### src/rtl/seg_scan_pkg.sv
`default_nettype none
// ============================================================================
// Module   : seg_scan_pkg
// Purpose  : Shared definitions for the seven-segment scan controller:
//            scan state encoding and the hex glyph table (segments a..g on
//            bits 0..6, active-high).
// Config   : none (SEG_SCAN_LZ_BLANK_EN is consumed by seg_scan_ctrl only)
// Revision : 1.0 - initial release
// ============================================================================
package seg_scan_pkg;

  typedef enum logic [1:0] {
    IDLE  = 2'd0,
    BLANK = 2'd1,
    SHOW  = 2'd2
  } scan_state_e;

  // Entry N holds the glyph for hex value N (0-9, A, b, C, d, E, F).
  localparam logic [15:0][6:0] c_glyph_tbl = {
    7'h71,  // F
    7'h79,  // E
    7'h5E,  // d
    7'h39,  // C
    7'h7C,  // b
    7'h77,  // A
    7'h6F,  // 9
    7'h7F,  // 8
    7'h07,  // 7
    7'h7D,  // 6
    7'h6D,  // 5
    7'h66,  // 4
    7'h4F,  // 3
    7'h5B,  // 2
    7'h06,  // 1
    7'h3F   // 0
  };

endpackage
`default_nettype wire

### src/rtl/seg_scan_ctrl_if.sv
`default_nettype none
// ============================================================================
// Module   : seg_scan_ctrl_if
// Purpose  : Digit-write handshake between a requester and seg_scan_ctrl.
// Signals  : wr_valid - write request (held by requester until accepted)
//            wr_ready - write accept
//            wr_idx   - digit index, 0 = least significant
//            wr_data  - 4-bit digit value
// Modports : master (requester), slave (seg_scan_ctrl)
// Revision : 1.0 - initial release
// ============================================================================
interface seg_scan_ctrl_if #(
  parameter int NUM_DIGITS = 4
);

  localparam int c_idx_w = (NUM_DIGITS > 1) ? $clog2(NUM_DIGITS) : 1;

  logic               wr_valid;
  logic               wr_ready;
  logic [c_idx_w-1:0] wr_idx;
  logic [3:0]         wr_data;

  modport master (
    output wr_valid,
    output wr_idx,
    output wr_data,
    input  wr_ready
  );

  modport slave (
    input  wr_valid,
    input  wr_idx,
    input  wr_data,
    output wr_ready
  );

endinterface
`default_nettype wire

### src/rtl/seg_glyph_dec.sv
`default_nettype none
// ============================================================================
// Module   : seg_glyph_dec
// Purpose  : Combinational hex-to-seven-segment decoder.
// Ports    : digit - 4-bit value in
//            seg   - segments a..g on bits 0..6, active-high
// Revision : 1.0 - initial release
// ============================================================================
module seg_glyph_dec
  import seg_scan_pkg::*;
(
  input  logic [3:0] digit,
  output logic [6:0] seg
);

  assign seg = c_glyph_tbl[digit];

endmodule
`default_nettype wire

### src/rtl/seg_scan_ctrl.sv
`default_nettype none
// ============================================================================
// Module   : seg_scan_ctrl
// Purpose  : Multiplexed seven-segment scan controller. Each digit is shown
//            for dwell+1 cycles, separated by BLANK_CYC dark cycles. Writes
//            land in a shadow buffer that is copied to the displayed buffer
//            at the frame boundary, so a frame never mixes old and new data.
// Ports    : clk        - clock, rising edge
//            rst_n      - asynchronous active-low reset
//            en         - scan enable; low forces IDLE
//            dwell      - SHOW length per digit minus one
//            wr         - digit-write handshake (slave modport)
//            seg        - segments a..g, active-high, registered
//            dig_en     - one-hot digit select, registered
//            frame_done - one-cycle pulse on the last SHOW cycle of a frame
// Config   : SEG_SCAN_LZ_BLANK_EN - when defined, leading-zero digits above
//            digit 0 are shown dark (dig_en still asserted).
// Revision : 1.0 - initial release
// ============================================================================
module seg_scan_ctrl
  import seg_scan_pkg::*;
#(
  parameter int NUM_DIGITS = 4,
  parameter int DWELL_W    = 16,
  parameter int BLANK_CYC  = 2
) (
  input  logic                  clk,
  input  logic                  rst_n,
  input  logic                  en,
  input  logic [DWELL_W-1:0]    dwell,
  seg_scan_ctrl_if.slave        wr,
  output logic [6:0]            seg,
  output logic [NUM_DIGITS-1:0] dig_en,
  output logic                  frame_done
);

  localparam int c_idx_w = (NUM_DIGITS > 1) ? $clog2(NUM_DIGITS) : 1;
  // A zero-length blank is not meaningful; clamp to one dark cycle.
  localparam int c_blk   = (BLANK_CYC < 1) ? 1 : BLANK_CYC;
  localparam int c_blk_w = $clog2(c_blk + 1);
  // One counter serves both BLANK and SHOW, so size it for the larger.
  localparam int c_cnt_w = (DWELL_W > c_blk_w) ? DWELL_W : c_blk_w;

  localparam logic [c_cnt_w-1:0] c_blk_last = c_cnt_w'(c_blk - 1);
  localparam logic [c_idx_w-1:0] c_idx_last = c_idx_w'(NUM_DIGITS - 1);

  scan_state_e                r_state,  w_state_nxt;
  logic [c_cnt_w-1:0]         r_cnt,    w_cnt_nxt;
  logic [c_cnt_w-1:0]         r_dwell,  w_dwell_nxt;
  logic [c_idx_w-1:0]         r_idx,    w_idx_nxt;
  logic [6:0]                 r_seg,    w_seg_nxt;
  logic [NUM_DIGITS-1:0]      r_dig_en, w_dig_en_nxt;

  logic [NUM_DIGITS-1:0][3:0] r_shadow;
  logic [NUM_DIGITS-1:0][3:0] r_active;

  logic                       w_show_last;
  logic                       w_boundary;
  logic                       w_wr_fire;
  logic [3:0]                 w_cur_digit;
  logic [6:0]                 w_cur_glyph;
  logic                       w_lz_blank;

  // --------------------------------------------------------------------------
  // Frame boundary: last SHOW cycle of the most significant digit. The
  // shadow->active copy happens on the edge closing this cycle, so writes are
  // refused here to keep a write from racing the copy.
  // --------------------------------------------------------------------------
  assign w_show_last = (r_state == SHOW) && (r_cnt == r_dwell);
  assign w_boundary  = w_show_last && (r_idx == c_idx_last);
  assign frame_done  = w_boundary;
  assign wr.wr_ready = !w_boundary;
  assign w_wr_fire   = wr.wr_valid && wr.wr_ready;

  assign w_cur_digit = r_active[r_idx];

  seg_glyph_dec u_glyph_dec (
    .digit (w_cur_digit),
    .seg   (w_cur_glyph)
  );

`ifdef SEG_SCAN_LZ_BLANK_EN
  // Digit idx is a leading zero when it and every higher digit are zero.
  // Digit 0 always shows so a value of zero is still visible.
  always_comb begin
    w_lz_blank = (r_idx != '0);
    for (int d = 0; d < NUM_DIGITS; d++) begin
      if ((d >= int'(r_idx)) && (r_active[d] != 4'd0)) begin
        w_lz_blank = 1'b0;
      end
    end
  end
`else
  assign w_lz_blank = 1'b0;
`endif

  // --------------------------------------------------------------------------
  // Next-state and next-output logic. seg/dig_en are computed one cycle
  // ahead so the registered values are valid from the first SHOW cycle.
  // --------------------------------------------------------------------------
  always_comb begin
    w_state_nxt  = r_state;
    w_cnt_nxt    = r_cnt;
    w_idx_nxt    = r_idx;
    w_dwell_nxt  = r_dwell;
    w_seg_nxt    = 7'd0;
    w_dig_en_nxt = '0;

    if (!en) begin
      w_state_nxt = IDLE;
      w_cnt_nxt   = '0;
      w_idx_nxt   = '0;
    end else begin
      case (r_state)
        IDLE: begin
          w_state_nxt = BLANK;
          w_cnt_nxt   = '0;
        end
        BLANK: begin
          if (r_cnt == c_blk_last) begin
            w_state_nxt  = SHOW;
            w_cnt_nxt    = '0;
            w_dwell_nxt  = c_cnt_w'(dwell);
            w_dig_en_nxt = NUM_DIGITS'(1) << r_idx;
            w_seg_nxt    = w_lz_blank ? 7'd0 : w_cur_glyph;
          end else begin
            w_cnt_nxt = r_cnt + 1'b1;
          end
        end
        SHOW: begin
          if (w_show_last) begin
            w_state_nxt = BLANK;
            w_cnt_nxt   = '0;
            w_idx_nxt   = (r_idx == c_idx_last) ? '0 : r_idx + 1'b1;
          end else begin
            w_cnt_nxt    = r_cnt + 1'b1;
            w_dig_en_nxt = r_dig_en;
            w_seg_nxt    = r_seg;
          end
        end
        default: begin
          w_state_nxt = IDLE;
          w_cnt_nxt   = '0;
          w_idx_nxt   = '0;
        end
      endcase
    end
  end

  always_ff @(posedge clk or negedge rst_n) begin
    if (!rst_n) begin
      r_state  <= IDLE;
      r_cnt    <= '0;
      r_dwell  <= '0;
      r_idx    <= '0;
      r_seg    <= 7'd0;
      r_dig_en <= '0;
    end else begin
      r_state  <= w_state_nxt;
      r_cnt    <= w_cnt_nxt;
      r_dwell  <= w_dwell_nxt;
      r_idx    <= w_idx_nxt;
      r_seg    <= w_seg_nxt;
      r_dig_en <= w_dig_en_nxt;
    end
  end

  // --------------------------------------------------------------------------
  // Digit storage. An out-of-range wr_idx matches no digit and is dropped.
  // --------------------------------------------------------------------------
  always_ff @(posedge clk or negedge rst_n) begin
    if (!rst_n) begin
      r_shadow <= '0;
      r_active <= '0;
    end else begin
      for (int d = 0; d < NUM_DIGITS; d++) begin
        if (w_wr_fire && (wr.wr_idx == c_idx_w'(d))) begin
          r_shadow[d] <= wr.wr_data;
        end
        if (w_boundary) begin
          r_active[d] <= r_shadow[d];
        end
      end
    end
  end

  assign seg    = r_seg;
  assign dig_en = r_dig_en;

endmodule
`default_nettype wire

### src/flat_wrapper.sv
// flat-port wrapper written by rule: the top's interface ports become plain ports
module seg_scan_ctrl_flat import seg_scan_pkg::*;
#(
  parameter int NUM_DIGITS = 4,
  parameter int DWELL_W    = 16,
  parameter int BLANK_CYC  = 2
)
  (clk, rst_n, en, dwell, seg, dig_en, frame_done, wr_wr_valid, wr_wr_idx, wr_wr_data, wr_wr_ready);
  seg_scan_ctrl_if #(.NUM_DIGITS(NUM_DIGITS)) wr_i ();
  input  logic clk;
  input  logic rst_n;
  input  logic en;
  input  logic [DWELL_W-1:0] dwell;
  output logic [6:0] seg;
  output logic [NUM_DIGITS-1:0] dig_en;
  output logic frame_done;
  input wire logic [$bits(wr_i.wr_valid)-1:0] wr_wr_valid;
  input wire logic [$bits(wr_i.wr_idx)-1:0] wr_wr_idx;
  input wire logic [$bits(wr_i.wr_data)-1:0] wr_wr_data;
  output wire logic [$bits(wr_i.wr_ready)-1:0] wr_wr_ready;
  assign wr_i.wr_valid = wr_wr_valid;
  assign wr_i.wr_idx = wr_wr_idx;
  assign wr_i.wr_data = wr_wr_data;
  assign wr_wr_ready = wr_i.wr_ready;
  seg_scan_ctrl #(.NUM_DIGITS(NUM_DIGITS), .DWELL_W(DWELL_W), .BLANK_CYC(BLANK_CYC)) u_core (.clk(clk), .rst_n(rst_n), .en(en), .dwell(dwell), .wr(wr_i), .seg(seg), .dig_en(dig_en), .frame_done(frame_done));
endmodule
### config.mk
export PLATFORM = ihp-sg13g2
export DESIGN_NAME = seg_scan_ctrl_flat
export DESIGN_NICKNAME = d
export VERILOG_FILES = /design/src/rtl/seg_scan_pkg.sv /design/src/rtl/seg_scan_ctrl_if.sv /design/src/rtl/seg_glyph_dec.sv /design/src/rtl/seg_scan_ctrl.sv /design/src/flat_wrapper.sv
export SDC_FILE = /design/constraint.sdc
export NUM_CORES = 1
export LEC_CHECK = 0
export BUFFER_PORTS_ARGS = -buffer_cell sg13g2_buf_2
export CAP_MARGIN = 30
export CORE_MARGIN = 20
export CORE_UTILIZATION = 64
export DETAILED_ROUTE_END_ITERATION = 7
export PLACE_DENSITY = 0.88
export SKIP_CTS_REPAIR_TIMING = 1
export SLEW_MARGIN = 5
export SYNTH_ARGS = -nofsm -noshare
export SYNTH_HDL_FRONTEND = slang
export SYNTH_HIERARCHICAL = 1
export SYNTH_SLANG_ARGS = --single-unit
### constraint.sdc
create_clock -name clk -period 2.63 [get_ports clk]
set_clock_uncertainty 0.05 [all_clocks]
set_input_delay 0.1315 -clock clk [delete_from_list [all_inputs] [get_ports clk]]
set_output_delay 0.1315 -clock clk [all_outputs]
set_load 0.01 [all_outputs]
Yosys cells after proc, flatten, opt, wreduce, memory -nomap -nowiden
Memory sizes are Yosys's and may differ from the RTL's.
Index checks and enable logic that the tools add are counted.
- add/sub/neg operators: 2
- multipliers: 0
- div/mod/pow operators: 0
- order comparisons: 2
- equal/unequal tests: 11
- shift operators: 1
- multiplexer cells: 23
- bitwise gates (word level): 0
- reductions and logical operators: 14
- operator list (cell ; count):
    $mux 16 ; 3
    $pmux 16 s2 ; 1
    $mux 7 ; 4
    $add 16x1->16 const B ; 1
    $eq 16x1->1 const B ; 1
    $eq 16x16->1 ; 1
    $mux 4 ; 4
    $pmux 7 s2 ; 1
    $mux 2 ; 6
    $bmux 4 s2 ; 1
    $eq 2x2->1 const B ; 4
    $pmux 4 s2 ; 1
    $logic_and 1x1->1 ; 7
    $ne 3x2->1 const B ; 2
    $pmux 2 s3 ; 1
    $lt 4x5->1 const B ; 1
    $eq 2x1->1 const B ; 2
    $logic_not 2->1 ; 2
    $pmux 2 s2 ; 1
    $reduce_and 2->1 ; 2
    $shl 1x2->4 const A ; 1
    $lt 2x3->1 const B ; 1
    $reduce_and 3->1 ; 1
    $add 2x1->2 const B ; 1
    3 further kinds ; 3
- register bits: 79
- latch bits: 0
- memory bits (writable): 0
- ROM bits: 112
- input port bits: 26
- output and inout bits: 13
- logic and storage cells: 68
- memories kept: 1
- memories (memory ; depth ; width ; rd ports ; clocked after Yosys merged registers in ; wr ports ; line ; RTL):
    (no name shown) ; 16 ; 7 ; 1 ; 0 ; 0 ; seg_glyph_dec.sv:16 ; assign seg = c_glyph_tbl[digit];

Longest topological paths before layout
Gate-level depths: netlist (run 1).
- depth after elaboration: 7
- mapped depth: 8
- depth with buffers taken out: 6

Cells and area by module
Netlist (run 1), hierarchy kept.
- modules (own cells, without submodules) (module ; instances ; cells an instance ; area each (um^2) ; sequential area each (um^2)):
    seg_scan_ctrl ; 1 ; 331 ; 6967.3 ; 3870.1
    seg_glyph_dec ; 1 ; 34 ; 399.0 ; 0.0

Worst setup path before layout (run 1)
OpenSTA, ideal clock, no wires.
- path kind: register -> register
- start: register u_core.r_cnt[4]
- end: register u_core/r_active[10] (netlist bit)
- setup time: 0.122 ns
- arrival: 1.330 ns
- data required time: 2.458 ns
- path slack: 1.129 ns
- cell stages (with the launch flop): 9
- path buffers: 3
- clock period less this slack: 1.501 ns
- cell sequence: dfrbpq_1 buf_16 xor2_1 nor4_2 nand3_1 nor4_2 buf_8 buf_16 mux2_1
- longest elaborated chain between the ends: 3
- RTL lines (what ; line ; RTL):
    from (decl) ; seg_scan_ctrl.sv:48 ; logic [c_cnt_w-1:0] r_cnt, w_cnt_nxt;
    from (signal assigned) ; seg_scan_ctrl.sv:160 ; r_cnt <= w_cnt_nxt;
    $eq 16x16->1 ; seg_scan_ctrl.sv:69 ; assign w_show_last = (r_state == SHOW) && (r_cnt == r_dwell);
    $logic_and 1x1->1 ; seg_scan_ctrl.sv:69 ;
    $logic_and 1x1->1 ; seg_scan_ctrl.sv:70 ; assign w_boundary = w_show_last && (r_idx == c_idx_last);
    via frame_done ; flat_wrapper.sv:16 ; output logic frame_done;
    to (signal, indexed assignment) ; seg_scan_ctrl.sv:181 ; r_active[d] <= r_shadow[d];
    to (decl) ; seg_scan_ctrl.sv:55 ; logic [NUM_DIGITS-1:0][3:0] r_active;
The timed path passes the listed nets, and every way through them passes these cells.
A chain may end at the register's enable or synchronous reset.

Final worst setup path (run 1)
- start: register u_core.r_cnt[9]
- end: output port wr_wr_ready
- longest elaborated chain between the ends: 4
- RTL lines (what ; line ; RTL):
    $eq 16x16->1 ; seg_scan_ctrl.sv:69 ;
    $logic_and 1x1->1 ; seg_scan_ctrl.sv:69 ;
    $logic_and 1x1->1 ; seg_scan_ctrl.sv:70 ;
    $logic_not 1->1 ; seg_scan_ctrl.sv:72 ; assign wr.wr_ready = !w_boundary;
    to (decl) ; flat_wrapper.sv:20 ; output wire logic [$bits(wr_i.wr_ready)-1:0] wr_wr_ready;
Every way passes these cells.

==> key figures, run 1 <==
Timing
  – RSZ-0062 raised after global routing: no
  – Fmax achieved: 0.433 GHz
  – Setup TNS: 0 ps
  – Post-route minimum period: 2310 ps
  – Final hold viol count: 0
  – Max-fanout violation count: 1
  – # setup viols final: 0
  – Max transition margin: 0.794
  – Period Utilization, post-route: 0.877
  – Slew @ Worst Pin: 516 ps
  – Pins over their slew limit: 0

Final layout
  – Filler cells: 426
  – Antenna diode count: 0
  – FF/Latch Area: 0.00387 mm2
  – Fraction of layout cells with a size suffix above 1: 0.157
  – Commonest cells after routing, fill and taps aside: dfrbpq_1, mux2_1, buf_2
  – Commonest non-fill, non-tap cell in the layout: dfrbpq_1
  – P&R area growth vs syn: 13.1%
  – Final std cells w/o fill: 452
  – Final #Nets: 479
  – Multi-input gate area: 0.00306 mm2

Clock tree
  – Max clock buf depth: 2
  – CTS tree: built
  – Num CTS Buffers: 17
  – H-tree Lvls: 4
  – CTS Root Buffer Type: buf_4
  – # clock sinks: 79
  – Worst-path clk slew: 30 ps
  – Clock Latency Late Sink: 340 ps

Pwr
  – Power Dens Cells: 350 mW/mm2
  – VDD IR max: 0.00563 V
  – Leak: 223 nW

Global route
  – First-pass GRT wire length: 19500 um
  – GRT Util Overall: 0.0808
  – Vias in the first global route: 2983
  – GR Overflow Total: 0
  – Largest net degree at the start of global routing: 17
  – Initial antenna violation count: 0

Route
  – Antenna viol nets, final: 0
  – Routed WL: 12600 um
  – Metal2 wire length: 6300 um
  – WL/cell: 28.0 um
  – Routed vias/inst: 6.92
  – Residual DRC: 0
  – Vias post-DR: 3126
  – 1st-iter DRT viols: 210
  – Routed Metal3 length: 5650 um
  – WL Metal4: 679 um
  – Drt pass-1 iters: 6

Placement
  – Placer Congestion: 0.489
  – IO Port Bufs: 38
  – Placed cell count: 412
  – DP HPWL: 9290 um

Logic synthesis
  – Yosys warns: 5
  – Seq cells post-synth: 79
  – Syn Inst Count: 365
  – Post-synthesis sequential area ratio: 0.525
  – Syn_nets: 391
  – Netlist cell types: 35
  – Synth Flop Type: dfrbpq_1
  – Post-Syn Area: 0.00737 mm2
  – Avg Cell Area, Syn: 20.2 um2

Floorplan
  – FP Rows: 27
  – Die ar.: 0.0217 mm2
  – Initial core utilization: 0.674
  – Die Span Y: 147 um
  – Boundary Pins: 39
  – Core footprint: 0.0109 mm2
  – DIE WIDTH: 147 um
  – Tap cell count: 0

Critical path
  – Crit end category: primary output
  – CP Data Arrival Time: 2130 ps
  – Max incr delay on CP: 440 ps
  – Reg2Reg Setup Slack: 590 ps
  – Critical Path, Cell by Cell: xor2_1 -> nor4_2 -> nand4_1 -> nor4_2 -> buf_1 -> inv_1 -> buf_2
  – Buf+Inv Stages, Crit Path: 3
  – CP max stage cell: nor4_2
  – Crit path max-delay family: simple AND/OR/NAND/NOR gates
  – Crit-path max FO: 7
  – Most common cell on crit path: nor4_2
  – Setup Crit Path Kind: reg -> out
  – Nature of the critical path startpoint: register
  – Critical Path RT: 2450 ps

Run
  – Max-Cap Viols: 0

Run status
  – Status: finished with violations
  – Failing checks: fanout limit

Worst hold path
  – Hold Path Class: in -> reg
## final cells by class
class / instances / area share
clock inverter: 1 / 0.000653
inverter: 15 / 0.00980
clock buffer: 17 / 0.0470
sequential: 79 / 0.464
multi-input combinational: 249 / 0.367
timing repair buffer: 91 / 0.111
## Yosys cell counts (3+ instances only)
cell / n / share of area
dfrbpq_1: 79 / 0.53
mux2_1: 41 / 0.10
nand2_1: 36 / 0.035
o21ai_1: 26 / 0.032
a21oi_1: 21 / 0.026
xor2_1: 16 / 0.032
inv_1: 15 / 0.011
nand3_1: 15 / 0.018
buf_1: 10 / 0.0099
nand4_1: 10 / 0.015
nand2b_1: 8 / 0.0099
xnor2_1: 8 / 0.016
nor2_1: 7 / 0.0069
a221oi_1: 6 / 0.012
mux2_2: 6 / 0.016
nor3_1: 6 / 0.0074
a22oi_1: 5 / 0.0074
nor4_1: 5 / 0.0074
and4_1: 4 / 0.0079
buf_8: 4 / 0.013
mux4_1: 4 / 0.021
nor2b_1: 4 / 0.0049
nor4_2: 4 / 0.012
a21o_1: 3 / 0.0052
buf_16: 3 / 0.018
buf_2: 3 / 0.0037
nor2_2: 3 / 0.0044
or3_1: 3 / 0.0052
## sequential cells by signal, indices dropped and copies added, names as in the netlist
name             count
u_core/dig_en        4
u_core/r_idx         2
u_core/seg           7
u_core/r_shadow     16
u_core/r_dwell      16
u_core/r_cnt        16
u_core/r_active     16
u_core/r_state       2
## metal layers
| metal | GRT usage | vias to the layer above | part of all wire |
|---|---|---|---|
| Metal1 | - | 1541 | - |
| Metal2 | 0.204 | 1436 | 0.50 |
| Metal3 | 0.126 | 149 | 0.45 |
| Metal4 | 0.00278 | 0 | 0.054 |
| Metal5 | 0 | - | 0 |
## tightest hold or removal path, delay by kind of cell
family / cells / cell delay (ps)
compound gates: 1 / 100
buf+inv: 1 / 70
mux: 1 / 120
simple gates: 1 / 40
## metrics by stage
stage / hold WS (ps) / util / instance area, um2 / total power, W / setup slack, ps
after global routing: 125 / 0.763 / 8330 / 0.00300 / 125
after CTS: -95.5 / 0.730 / 7970 / 0.00290 / 300
after floorplan: 177 / - / 7370 / 0.00206 / 1130
final: 140 / 0.763 / 8330 / 0.00291 / 323
after global placement: 237 / 0.694 / 7580 / 0.00214 / 689
after detailed placement: 246 / 0.694 / 7580 / 0.00215 / 621
## logic make-up after synthesis
family                    count (synthesis)  synth area share
DFF                                      79             0.525
muxes                                    51             0.138
xor gates and xnor gates                 24            0.0473
and+or+nand+nor                         113             0.147
AOI/OAI and AO/OA                        61            0.0822
buffers and inverters                    37            0.0599
## path summary, 6_finish.rpt
path,from,end,depth (start not counted)
worst min register to register,u_core/seg[2],u_core/seg[2],2
worst max-delay path,u_core/r_cnt[9],wr_wr_ready,7
worst min-delay path,wr_wr_valid,u_core/r_shadow[4],4
min in group asynchronous,rst_n,u_core/r_shadow[1],2
worst max register to register,u_core/r_cnt[9],u_core/r_active[15],6
max in group asynchronous,rst_n,u_core/r_dwell[2],5
## where the power goes
group	switching [W]	internal (W)
Combinational	0.000118	0.000162
Clock	0.000296	0.000459
Sequential	0.0000671	0.00181
Total	0.000482	0.00243
(Power assumes the default switching activity.)
==> run 2, diff against run 1 <==
- CORE_UTILIZATION: 64 -> 53
- PLACE_DENSITY: 0.88 -> 0.77
- clock period: 2.63 -> 1.9 ns (I/O delays scaled with it)
==> run 2 against run 1 <==
Effect of this change: the flow still finishes with violations (fanout limit); cell count grew 2.4%; combinational power increased by 37%; sequential cell count stayed put; first-iteration DRC count up 9.0%; sequential power is 39% higher; clock power is 38% higher; utilization fell by 13 points; routed wire length rose by 0.31%; via count down 4.9%; die area up 15%; design area rose by 1.1%; largest cell class unchanged; largest power group unchanged.
==> key figures, run 2 (same netlist as run 1, synthesis figures left out) <==
Worst hold path
  – Hold Path Class: in -> reg
  – Hold EP: u_core/r_shadow[13]
  – Hold Startpoint: wr_wr_valid
  – Hold Path Cell Cnt: 4

Route
  – Routed Metal3 length: 5220 um
  – WL Metal4: 356 um
  – Metal2 wire length: 7100 um
  – Routed WL: 12700 um
  – WL/cell: 27.4 um
  – Drt pass-1 iters: 4
  – Routed vias/inst: 6.42
  – Antenna viol nets, final: 0
  – 1st-iter DRT viols: 229
  – Residual DRC: 0
  – Vias post-DR: 2974

Pwr
  – Switching Share: 0.165
  – Sequential Power Share: 0.647
  – VDD IR max: 0.00809 V
  – Net switching power: 0.000666 W
  – Leak: 365 nW
  – Int Power: 0.00337 W
  – Total Power: 0.00403 W
  – Comb pwr share: 0.095
  – Clock network fraction of total power: 0.258
  – Power Dens Cells: 479 mW/mm2

Timing
  – Worst setup margin: 144 ps
  – Final hold viol count: 0
  – Slew @ Worst Pin: 349 ps
  – RSZ-0062 raised after global routing: no
  – Period Utilization, post-route: 0.924
  – Fmax achieved: 0.569 GHz
  – Post-route minimum period: 1760 ps
  – Max transition margin: 0.861
  – Pins over their slew limit: 0
  – # setup viols final: 0
  – Max-fanout violation count: 1

Final layout
  – Commonest non-fill, non-tap cell in the layout: dfrbpq_1
  – Final std cells w/o fill: 463
  – Final #Nets: 490
  – Commonest cells after routing, fill and taps aside: dfrbpq_1, buf_2, mux2_1
  – Post-layout util: 0.632
  – Antenna diode count: 0
  – P&R area growth vs syn: 14.4%
  – Fraction of layout cells with a size suffix above 1: 0.162

Global route
  – Vias in the first global route: 2952
  – GR Overflow Total: 0
  – Metal3 global-route usage: 0.104
  – GRT Util Overall: 0.0688
  – First-pass GRT wire length: 19100 um
  – Metal4 Resource Use GR: 0.000931
  – Largest net degree at the start of global routing: 17
  – Busiest grt layer: Metal2
  – Metal2 usage: 0.179
  – Initial antenna violation count: 0

Critical path
  – Nature of the critical path startpoint: register
  – Reg2Reg Setup Slack: 140 ps
  – Critical Path, Cell by Cell: xor2_1 -> nor4_2 -> nand4_1 -> buf_1 -> o21ai_1 -> buf_1 -> a221oi_1
  – R2R depth: 7
  – Crit-path max FO: 8
  – RR Endpoint: u_core/r_cnt[13]
  – Buf+Inv Stages, Crit Path: 2
  – Crit path max-delay family: buffers and inverters
  – Critical Path RT: 2040 ps
  – CP Data Arrival Time: 1890 ps
  – Most common cell on crit path: buf_1
  – Worst R2R Start: u_core/r_cnt[9]
  – CP max stage cell: o21ai_1
  – Max incr delay on CP: 260 ps
  – Setup Crit Path Kind: reg -> reg
  – Crit end category: register

Floorplan
  – Die Span Y: 158 um
  – Boundary Pins: 39
  – Core footprint: 0.0133 mm2
  – DIE WIDTH: 158 um
  – FP Rows: 30
  – Tap cell count: 0
  – Initial core utilization: 0.552
  – Die ar.: 0.0249 mm2

Clock tree
  – Max clock buf depth: 2
  – CTS tree: built
  – Clock Latency Late Sink: 330 ps
  – CTS Root Buffer Type: buf_4
  – Num CTS Buffers: 17
  – Worst-path clk slew: 30 ps
  – H-tree Lvls: 4
  – # clock sinks: 79

Run
  – Max-Cap Viols: 0

Placement
  – DP HPWL: 9540 um
  – Placed cell count: 419
  – Placer Congestion: 0.505
  – Pre-CTS WS: 186 ps
  – IO Port Bufs: 38

Run status
  – Failing checks: fanout limit
  – Status: finished with violations
run 2: cell types whose count changed in the layout (fill, tap and decap cells not counted), sizes merged:
cell	before	now
buf	86	97
run 2: stage by stage:
step | instance area (um2) | TNS [ps] | hold slack [ps]
CTS | 8040 | -118 | -139
detailed placement | 7640 | 0 | 216
global route | 8430 | 0 | 69.4
floorplan | 7370 | 0 | 141
global placement | 7640 | 0 | 210
finish | 8430 | 0 | 85.4
run 2: worst max path at each step:
stage / startpoint / endpoint / slack (ps) / cells past startpoint
after floorplan: u_core/r_cnt[4] / u_core/r_active[10] / 400 / 8
after global placement: u_core/r_cnt[4] / u_core/seg[0] / 210 / 9
after detailed placement: u_core/r_cnt[1] / u_core/r_cnt[13] / 190 / 7
after CTS: u_core/r_cnt[12] / wr_wr_ready / -80 / 7
after global routing: u_core/r_cnt[0] / wr_wr_ready / 10 / 7
final: u_core/r_cnt[9] / u_core/r_cnt[13] / 140 / 7
run 2: worst min-delay path, stage by stage:
cell and delay [ps]:
buf_2 70, nand3_1 40, a21oi_1 90, mux2_1 120
run 2: power groups by stage:
stage	Clock (W)	Combinational, W	Sequential (W)
finish	0.00104	0.000385	0.00261
global route	0.00112	0.000415	0.00263
CTS	0.00106	0.000352	0.00261
detailed placement	0	0.000350	0.00264
global placement	0	0.000339	0.00263
floorplan	0	0.000267	0.00258
run 2: final cells by class:
class	instances	area, um2
clock buffer	17	392
clock inverter	1	5.44
fill	636	4910
inverter	15	81.6
multi-input combinational	249	3060
sequential	79	3870
timing repair buffer	102	1020
run 2: routing by layer:
| layer | vias up | share of wire |
|---|---|---|
| Metal3 | 70 | 0.41 |
| Metal1 | 1566 | - |
| Metal4 | 0 | 0.028 |
| Metal2 | 1338 | 0.56 |
| Metal5 | - | 0 |
==> run 3, diff against run 2 <==
- ABC_AREA: default -> 1
- PLACE_DENSITY: 0.77 -> 0.78
==> run 3 against run 2 <==
Effect of this change: the run still ends with fanout limit unresolved; routed wire length shrank 0.76%; sequential share of layout area is 0.69 points higher; worst hold slack lost 64 ps; maximum frequency rose by 8.4%; design area shrank 1.5%; clock-buffer cell count unchanged; cell count rose by 16%; sequential power increased by 3%; die area decreased by 2.5%; non-clock buffer count is 17 lower; clock power is essentially flat; power is 4.5% higher; largest power group unchanged; highest routed layer is now Metal5.
==> key figures, run 3 <==
Run status
  – Status: finished with violations
  – Failing checks: fanout limit

Floorplan
  – DIE WIDTH: 156 um
  – FP Rows: 29
  – Initial core utilization: 0.561
  – Die ar.: 0.0243 mm2
  – Die Span Y: 156 um
  – Tap cell count: 0
  – Core footprint: 0.0127 mm2
  – Boundary Pins: 39

Final layout
  – Commonest cells after routing, fill and taps aside: nand2_1, dfrbpq_1, nor2_1
  – FF/Latch Area: 0.00387 mm2
  – Multi-input gate area: 0.00286 mm2
  – Filler cells: 629
  – P&R area growth vs syn: 16.6%
  – Final #Nets: 562
  – Fraction of layout cells with a size suffix above 1: 0.133
  – Antenna diode count: 0
  – Commonest non-fill, non-tap cell in the layout: nand2_1

Pwr
  – VDD IR max: 0.00701 V
  – Power Dens Cells: 508 mW/mm2
  – Leak: 323 nW

Logic synthesis
  – Post-synth top cells: nand2_1, dfrbpq_1, nor2_1
  – Avg Cell Area, Syn: 16.2 um2
  – Syn Inst Count: 440
  – Cells taking the most area after synthesis: dfrbpq_1, nand2_1, mux2_1
  – Post-synthesis sequential area ratio: 0.544
  – Seq cells post-synth: 79
  – Post-Syn Area: 0.00712 mm2
  – Netlist cell types: 27
  – Yosys warns: 5
  – Syn_nets: 466
  – Synth Flop Type: dfrbpq_1
  – Most frequent cell after synthesis: nand2_1
  – Cell taking the most area after synthesis: dfrbpq_1
  – Area share of the leading cell type in the synthesized netlist: 0.544

Timing
  – Max transition margin: 0.854
  – Max-fanout violation count: 1
  – # setup viols final: 0
  – Fmax achieved: 0.617 GHz
  – Pins over their slew limit: 0
  – Hold WS: 21.6 ps
  – Setup TNS: 0 ps
  – Slew @ Worst Pin: 365 ps
  – Final hold viol count: 0
  – Period Utilization, post-route: 0.852
  – Post-route minimum period: 1620 ps
  – RSZ-0062 raised after global routing: no

Critical path
  – Most common cell on crit path: nand2_1
  – CP max stage cell: dfrbpq_1
  – Critical Path RT: 1750 ps
  – Max incr delay on CP: 220 ps
  – Critical Path, Cell by Cell: inv_1 -> nand2_1 -> nand2_1 -> nor3_1 -> nand4_1 -> nor4_1 -> nand2_1 -> inv_1 -> buf_2
  – CP Data Arrival Time: 1470 ps
  – Nature of the critical path startpoint: register
  – Crit end category: primary output
  – Setup Crit Path Kind: reg -> out
  – Crit-path max FO: 4

Global route
  – First-pass GRT wire length: 19900 um
  – Initial antenna violation count: 0
  – GR Overflow Total: 0
  – Largest net degree at the start of global routing: 17
  – Vias in the first global route: 3261
  – GRT Util Overall: 0.0727

Clock tree
  – Max clock buf depth: 2
  – CTS tree: built
  – Num CTS Buffers: 17
  – CTS Root Buffer Type: buf_4
  – H-tree Lvls: 4
  – # clock sinks: 79
  – Worst-path clk slew: 30 ps
  – Clock Latency Late Sink: 340 ps

Placement
  – Placer Congestion: 0.503
  – IO Port Bufs: 38
  – DP HPWL: 9820 um

Route
  – Vias post-DR: 3301
  – Antenna viol nets, final: 0
  – Drt pass-1 iters: 4
  – Routed WL: 12600 um
  – Routed vias/inst: 6.17
  – WL/cell: 23.5 um
  – Residual DRC: 0
  – 1st-iter DRT viols: 256

Run
  – Max-Cap Viols: 0

Worst hold path
  – Hold Path Class: in -> reg
## run 3: changes by cell type after synthesis, sizes merged, moves of 13 or more
cell   delta
mux2     -22
nor3     +13
buf      -14
xor2     -14
inv      +33
nor2     +35
nand2    +79
## run 3: cells by family (layout without fill, tap and decap cells)
group	after synthesis	after routing	synth area share
buf+inv	56	151	0.0540
simple gates	232	232	0.268
xor+xnor	7	7	0.0143
flops	79	79	0.544
compound gates	41	41	0.0558
mux	25	25	0.0637
## run 3: worst max-delay path: cells and delay by family, from the launching register on
kind / cells / cell delay, ps
buf+inv: 3 / 240
flops: 1 / 220
simple gates: 6 / 670
## run 3: final cells by class
type / instances / share of cell area
inverters: 48 / 0.0330
flip-flops and latches: 79 / 0.466
repair buffers: 85 / 0.108
multi-input cells: 305 / 0.345
clock inverters: 1 / 0.000656
clock buffers: 17 / 0.0472
## run 3: power breakdown
group	switching, W	total [W]	internal, W
Clock	0.000417	0.00105	0.000636
Sequential	0.000121	0.00269	0.00257
Combinational	0.000246	0.000477	0.000231
## run 3: worst paths after layout
| kind | from | end | slack [ps] | cells after the start |
|---|---|---|---|---|
| setup reg to reg | u_core/r_cnt[1] | u_core/r_cnt[8] | 300 | 10 |
| setup / recovery | u_core/r_cnt[1] | frame_done | 280 | 9 |
| min in group asynchronous | rst_n | u_core/r_shadow[6] | 270 | 2 |
| hold reg to reg | u_core/seg[3] | u_core/seg[3] | 240 | 2 |
| max in group asynchronous | rst_n | u_core/r_cnt[0] | 1000 | 4 |
| hold / removal | wr_wr_idx[1] | u_core/r_shadow[11] | 20 | 4 |
## run 3: per-layer routing
metal / wire, um / track usage / vias to the layer above
Metal2: 6300 / 0.173 / 1503
Metal3: 5810 / 0.124 / 87
Metal1: - / - / 1708
Metal4: 423 / 0 / 3
Metal5: 40 / 0 / -
## run 3: per-stage QoR
stage	area (um2)	setup slack, ps	utilization	instances	power [W]
after floorplan	7120	524	-	440	0.00297
after global placement	7530	312	0.594	494	0.00314
after detailed placement	7530	320	0.594	494	0.00315
after global routing	8300	136	0.655	535	0.00437
after CTS	7930	263	0.625	512	0.00420
final	8300	281	0.655	535	0.00422
